**config.mk**
```make
export PLATFORM = asap7
export DESIGN_NAME = op_issue
export DESIGN_NICKNAME = d
export VERILOG_FILES = /design/src/rtl/op_issue.sv
export SDC_FILE = /design/constraint.sdc
export NUM_CORES = 1
export LEC_CHECK = 0
export BUFFER_PORTS_ARGS = -buffer_cell BUFx4_ASAP7_75t_R
export CORE_MARGIN = 1
export CORE_UTILIZATION = 29
export CORNER = TC
export DETAILED_ROUTE_END_ITERATION = 6
export GPL_TIMING_DRIVEN = 0
export HOLD_SLACK_MARGIN = 2.0
export SLEW_MARGIN = 20
export SYNTH_ARGS = -nofsm -noshare
export SYNTH_HDL_FRONTEND = slang
export SYNTH_SLANG_ARGS = --single-unit
export TNS_END_PERCENT = 100
```
**constraint.sdc**
```tcl
# times in ps, capacitances in fF
create_clock -name clk -period 504 [get_ports clk]
set_clock_uncertainty 5 [all_clocks]
set_input_delay 0 -clock clk [delete_from_list [all_inputs] [get_ports clk]]
set_output_delay 0 -clock clk [all_outputs]
set_load 5 [all_outputs]
```
**src/rtl/op_issue.sv**
```systemverilog
// op_issue: buffers decoded read/write requests and emits held, NOP-separated op_codes.
module op_issue #(
  parameter int DEPTH = 4,
  parameter int HOLD_CYCLES = 2,
  parameter int GAP_CYCLES = 1,
  parameter logic [3:0] OP_NOP = 4'b0000,
  parameter logic [3:0] OP_WRITE_A = 4'b0001,
  parameter logic [3:0] OP_WRITE_B = 4'b0010,
  parameter logic [3:0] OP_READ_C = 4'b0100
) (
  input  logic       clk,
  input  logic       rst,
  input  logic       req_valid,
  output logic       req_ready,
  input  logic       req_write,
  input  logic [1:0] req_source,
  output logic [3:0] op_code,
  output logic       op_valid,
  output logic       busy,
  output logic       err
);
  localparam int AW = $clog2(DEPTH);
  localparam int NW = $clog2(DEPTH + 1);
  localparam int MX = HOLD_CYCLES > GAP_CYCLES ? HOLD_CYCLES : GAP_CYCLES;
  localparam int CW = MX > 1 ? $clog2(MX) : 1;
  typedef enum logic [1:0] {IDLE, HOLD, GAP} state_t;
  state_t state;
  logic [3:0] mem [DEPTH];
  logic [AW-1:0] wptr, rptr;
  logic [NW-1:0] count;
  logic [CW-1:0] cnt;
  logic [3:0] enc;
  logic legal, accept, push, pop, decide, empty;
  always_comb begin
    legal = req_write ? (req_source == 2'd0 || req_source == 2'd1) : (req_source == 2'd2);
    enc = !req_write ? OP_READ_C : req_source == 2'd0 ? OP_WRITE_A : OP_WRITE_B;
    empty = count == '0;
    accept = req_valid && req_ready;
    push = accept && legal;
    // Points where the FSM may start a new op; with no gap, the last hold cycle is one of them.
    decide = state == IDLE || (state == HOLD && cnt == '0 && GAP_CYCLES == 0) || (state == GAP && cnt == '0);
    pop = decide && !empty;
  end
  assign req_ready = count != NW'(DEPTH) && !rst;
  assign busy = !empty || state != IDLE;
  always_ff @(posedge clk)
    if (push) mem[wptr] <= enc;
  always_ff @(posedge clk or posedge rst)
    if (rst) begin
      wptr <= '0;
      rptr <= '0;
      count <= '0;
    end else begin
      wptr <= wptr + AW'(push);
      rptr <= rptr + AW'(pop);
      count <= count + NW'(push) - NW'(pop);
    end
  always_ff @(posedge clk or posedge rst)
    if (rst) begin
      state <= IDLE;
      cnt <= '0;
      op_code <= OP_NOP;
      op_valid <= 1'b0;
      err <= 1'b0;
    end else begin
      err <= accept && !legal;
      if (pop) begin
        op_code <= mem[rptr];
        op_valid <= 1'b1;
        cnt <= CW'(HOLD_CYCLES - 1);
        state <= HOLD;
      end else if (decide) begin
        op_code <= OP_NOP;
        op_valid <= 1'b0;
        cnt <= '0;
        state <= IDLE;
      end else if (state == HOLD && cnt == '0) begin
        op_code <= OP_NOP;
        op_valid <= 1'b0;
        cnt <= CW'(GAP_CYCLES - 1);
        state <= GAP;
      end else if (cnt != '0) cnt <= cnt - CW'(1);
    end
endmodule
```
# Yosys cells after proc, flatten, opt, wreduce, memory -nomap -nowiden
# Memory sizes are Yosys's and may differ from the RTL's.
# Index checks and enable logic that the tools add are counted.
# word_totals
register_bits,16
ramBits,12
word_cells,56
memories,1
# mem_list
memory,depth,width,rd,rd_clocked_by_memory_dff,write_ports,line,source
mem,4,3,1,0,1,28,logic [3:0] mem [DEPTH];
# op_classes
addsub,5
n_eq_ne,5
muxes,18
bitwise_logic,1
n_reduce_logical,18
# ops
cell,n
4-bit two-way mux,3
1-bit two-way mux,10
2-bit two-way mux,4
1-bit logical AND,7
2-bit by 1-bit adder with 2-bit output,2
2-bit by 1-bit equality test with 1-bit output (second input constant),2
2-bit equality test (second input constant),2
2-bit zero test,2
3-bit by 1-bit adder with 3-bit output,1
1-bit zero test,3
3-bit zero test,1
1-bit logical OR,3
3-bit two-way mux,1
3-bit inequality test (second input constant),1
3-bit nonzero test,1
3-bit by 1-bit subtractor with 3-bit output,1
2-bit nonzero test,1
1-bit inverter,1
1-bit subtractor (second input constant),1

# Logic depth before layout (Yosys ltp)
# depth
ltp_word,6
mapped_depth,10

# Worst setup path before layout
# OpenSTA, ideal clock, no wires.
# synth_path
kind,register to register
from,reg count[0]
to,reg count[2]
setup_ps,18.9
t_arrival_ps,312.9
slack_ps,167.2
stages_incl_launch_ff,10
cell_sequence,DFFASRHQNx1 NAND2x1 OA211x2 OA21x2 BUFx6f XNOR2x1 NOR2x1 FAx1 XNOR2x2 XNOR2x2
# synth_via
elab_chain_cells,6
elab_cells_between_ends,9
classes_between,2 x add/sub; 1 x eq/ne; 6 x reduce/logical
# synth_rtl
item,line,source
start: declaration,30,logic [NW-1:0] count;
start signal: assignment,56,count <= count + NW'(push) - NW'(pop);
3-bit inequality test,44,assign req_ready = count != NW'(DEPTH) && !rst;
1-bit logical AND,44,
1-bit logical AND,38,accept = req_valid && req_ready;
1-bit logical AND,39,push = accept && legal;
3-bit by 1-bit adder with 3-bit output,56,
3-bit by 1-bit subtractor with 3-bit output (*),56,
# Every way passes the cells marked *; elsewhere a longest branch is shown, timed or not.
# A chain may end at the register's enable or synchronous reset.

# Worst setup path after layout
# Ends and elaborated chain as after synthesis.

==> flow_metrics.tcl <==
set metrics [dict create \
    fillCellCount 333 \
    tns_ps 0 \
    powerDensity_nw_per_um2 13400 \
    wl_m3_um 133 \
    worstMarginPinSlew_ps 64.28 \
    gp_congestion 0.4858 \
    ant_nets 0 \
    cts-resized-gates 0 \
    worstSetupPathType "flop to flop" \
    startpoint_type "flop" \
    synth-seq-area-share_pct 45.38 \
    holdCritPathClass "input pin to flop" \
    drive_gt1_share_pct 34.83 \
    p_leak_nw 16.99 \
    min_period_over_period_pct 69.89 \
    wl_m4_um 16 \
    maxSlewViolCount 0 \
    wire_per_inst_um 1.168 \
    via_per_inst 4.929 \
    min_period_ps 352.2 \
    grt_max_degree 15 \
    tritoncts "built" \
    post-dp-hpwl_um 207.9 \
    postSynth.asyncResetShare_pct 53.85 \
    final_cells 238 \
    path_clk_slew_ps 44 \
    cts_num_sinks 26 \
    dr.pass1.iters 2 \
    synth_top_area_share_pct 27.35 \
    cts_root_buf "BUFx2" \
    ys.warnings.count 1 \
    vias 1173 \
    grt_util_all_layers_pct 3.622 \
    area_growth_pct 23.14 \
    grt_pass1_wl_um 474 \
    worstPathCellList "NAND2x1, OA211x2, OA21x2, BUFx6f, XNOR2x1, NOR2x1, FAx1, XNOR2x2, XNOR2x2" \
    synth_most_common_cell "INVx1" \
    clock_latency_ps 50 \
    grt_pass1_vias 1141 \
    hold_ws_ps 8.871 \
    end_kind "flop" \
    synth.avg_cell_area_um2 0.1376 \
    cp.arrival_ps 388 \
    syn-cell-area_um2 19.41 \
    dp.cells 225 \
    io_buffers 11 \
    drt-m2-wl_um 120 \
    synthTopCellsByCount "INVx1, AO21x1, DFFASRHQNx1, DFFHQNx1, NOR2x1" \
    fp.dieW_um 10.18 \
    peakVddDrop_mv 2.224 \
    cp_slowest_stage_delay_ps 85 \
    yosys-top-cells-area "DFFASRHQNx1, DFFHQNx1, AO21x1" \
    globalRouteOverflowTotal 0 \
    synth_ff_type "DFFASRHQNx1" \
    rows 30 \
    die_h_um 10.18 \
    max_freq_mhz 2839 \
    utilization_pct 36.18 \
    drc 0 \
    synth_cells 141 \
    cts_setup_buffers 0 \
    outcome "complete, no violations" \
    maxCapViolations 0 \
    num-nets-final 186 \
    worstPathRequired_ps 539 \
    coreArea_um2 66.05 \
    cp_common_cell "XNOR2x2" \
    finalPower_w 0.0003203 \
    io_pins 14 \
    finalSetupViolCount 0 \
    start_util_pct 29.38 \
    synth_seq_cells 26 \
    slowest_stage "DFFASRHQNx1" \
    rsz0062_at_grt "false" \
    drtIter0Drc 13 \
    htree_levels 1 \
    yosys.area.top_type "DFFASRHQNx1" \
    numCtsBuffers 3 \
    max_slew_margin_pct 79.91 \
    ys_types 31 \
    die_area_um2 103.6 \
    clock_path_buffers 2 \
    diodes 0 \
    hold_viol_final 0 \
    path_max_fanout 8 \
    totalWireLength_um 278 \
]
## area by class of cell
class / instances / area, um^2 / area share (%)
Inverter: 24 / 1.094 / 4.576
Multi-Input combinational cell: 80 / 8.558 / 35.81
Timing Repair Buffer: 20 / 1.779 / 7.444
Tap cell: 60 / 1.750 / 7.322
Sequential cell: 26 / 8.806 / 36.85
Buffer: 9 / 0.8602 / 3.600
Clock buffer: 4 / 0.3937 / 1.647
Tie cell: 15 / 0.6561 / 2.746
## critical path: cells and delay by family, from the launching register on
kind | cells | cell delay, ps
DFF | 1 | 85
xor gates and xnor gates | 3 | 96
buffers and inverters | 1 | 20
and+or+nand+nor | 2 | 45
adders and majority gates | 1 | 27
AOI/OAI and AO/OA | 2 | 62
## cells in the final DEF, fill, tap and decap left out, drive strengths merged, types with 4 or more instances in the layout
master	Yosys	routed
BUF	9	33
INV	24	24
AO21	14	14
DFFASRHQN	14	14
TIEHI	1	14
DFFHQN	12	12
NOR2	12	12
NAND2	10	10
OA211	8	8
OA21	8	8
XNOR2	6	6
AND3	4	4
## through the flow
step           instance area [um^2]  setup WS, ps
2_1_floorplan                 19.97         167.2
3_3_place_gp                  22.85         153.3
3_5_place_dp                  22.85         153.8
4_1_cts                       23.90         149.8
5_1_grt                       23.90         139.5
6_report                      23.90         151.8
## cell families (layout without fill, tap and decap cells)
family                     Yosys count  after routing  synth area share (%)
AOI/OAI and AO/OA                   35             35                 18.48
other                                2             15                0.4508
and+or+nand+nor                     36             36                 17.73
DFF                                 26             26                 45.38
xor gates and xnor gates             8              8                 6.837
adders and majority gates            1              1                 1.052
buffers and inverters               33             57                 10.07
## routing by layer
metal	part of all wire [%]	track usage, %
M2	43	8.300
M3	48	6.904
M4	5.8	1.210
M5	2.5	1.343
M6	0	0
M7	0	0
## where the power goes
part,switching [W],leakage [nW],total [W],internal (W)
registers,0.0000257,5.18,0.000134,0.000109
clock network,0.0000182,0.443,0.0000310,0.0000128
logic,0.0000711,11.4,0.000155,0.0000838
## flip-flops by register name, summed over array words and instances (netlist names)
signal   cells
cnt          1
err          1
state        2
count        3
rptr         2
mem         12
op_code      3
wptr         2
## final timing paths
check                           slack (ps)  cells after the start         to          start
max in group asynchronous              460                      5   state[1]            rst
min in group asynchronous                9                      5   state[0]            rst
worst min-delay path                     9                      5        err  req_source[1]
worst max register to register         152                      9   count[2]       count[0]
worst min register to register          51                      1  mem[0][2]      mem[0][2]
worst max-delay path                   152                      9   count[2]       count[0]
## repair_timing
item	4_1_cts	5_1_grt
hold buffers	9	0
endpoints found under the setup margin	0	0
endpoints found under the hold margin	27	0
No activity file was read; power rests on OpenSTA's default activity.
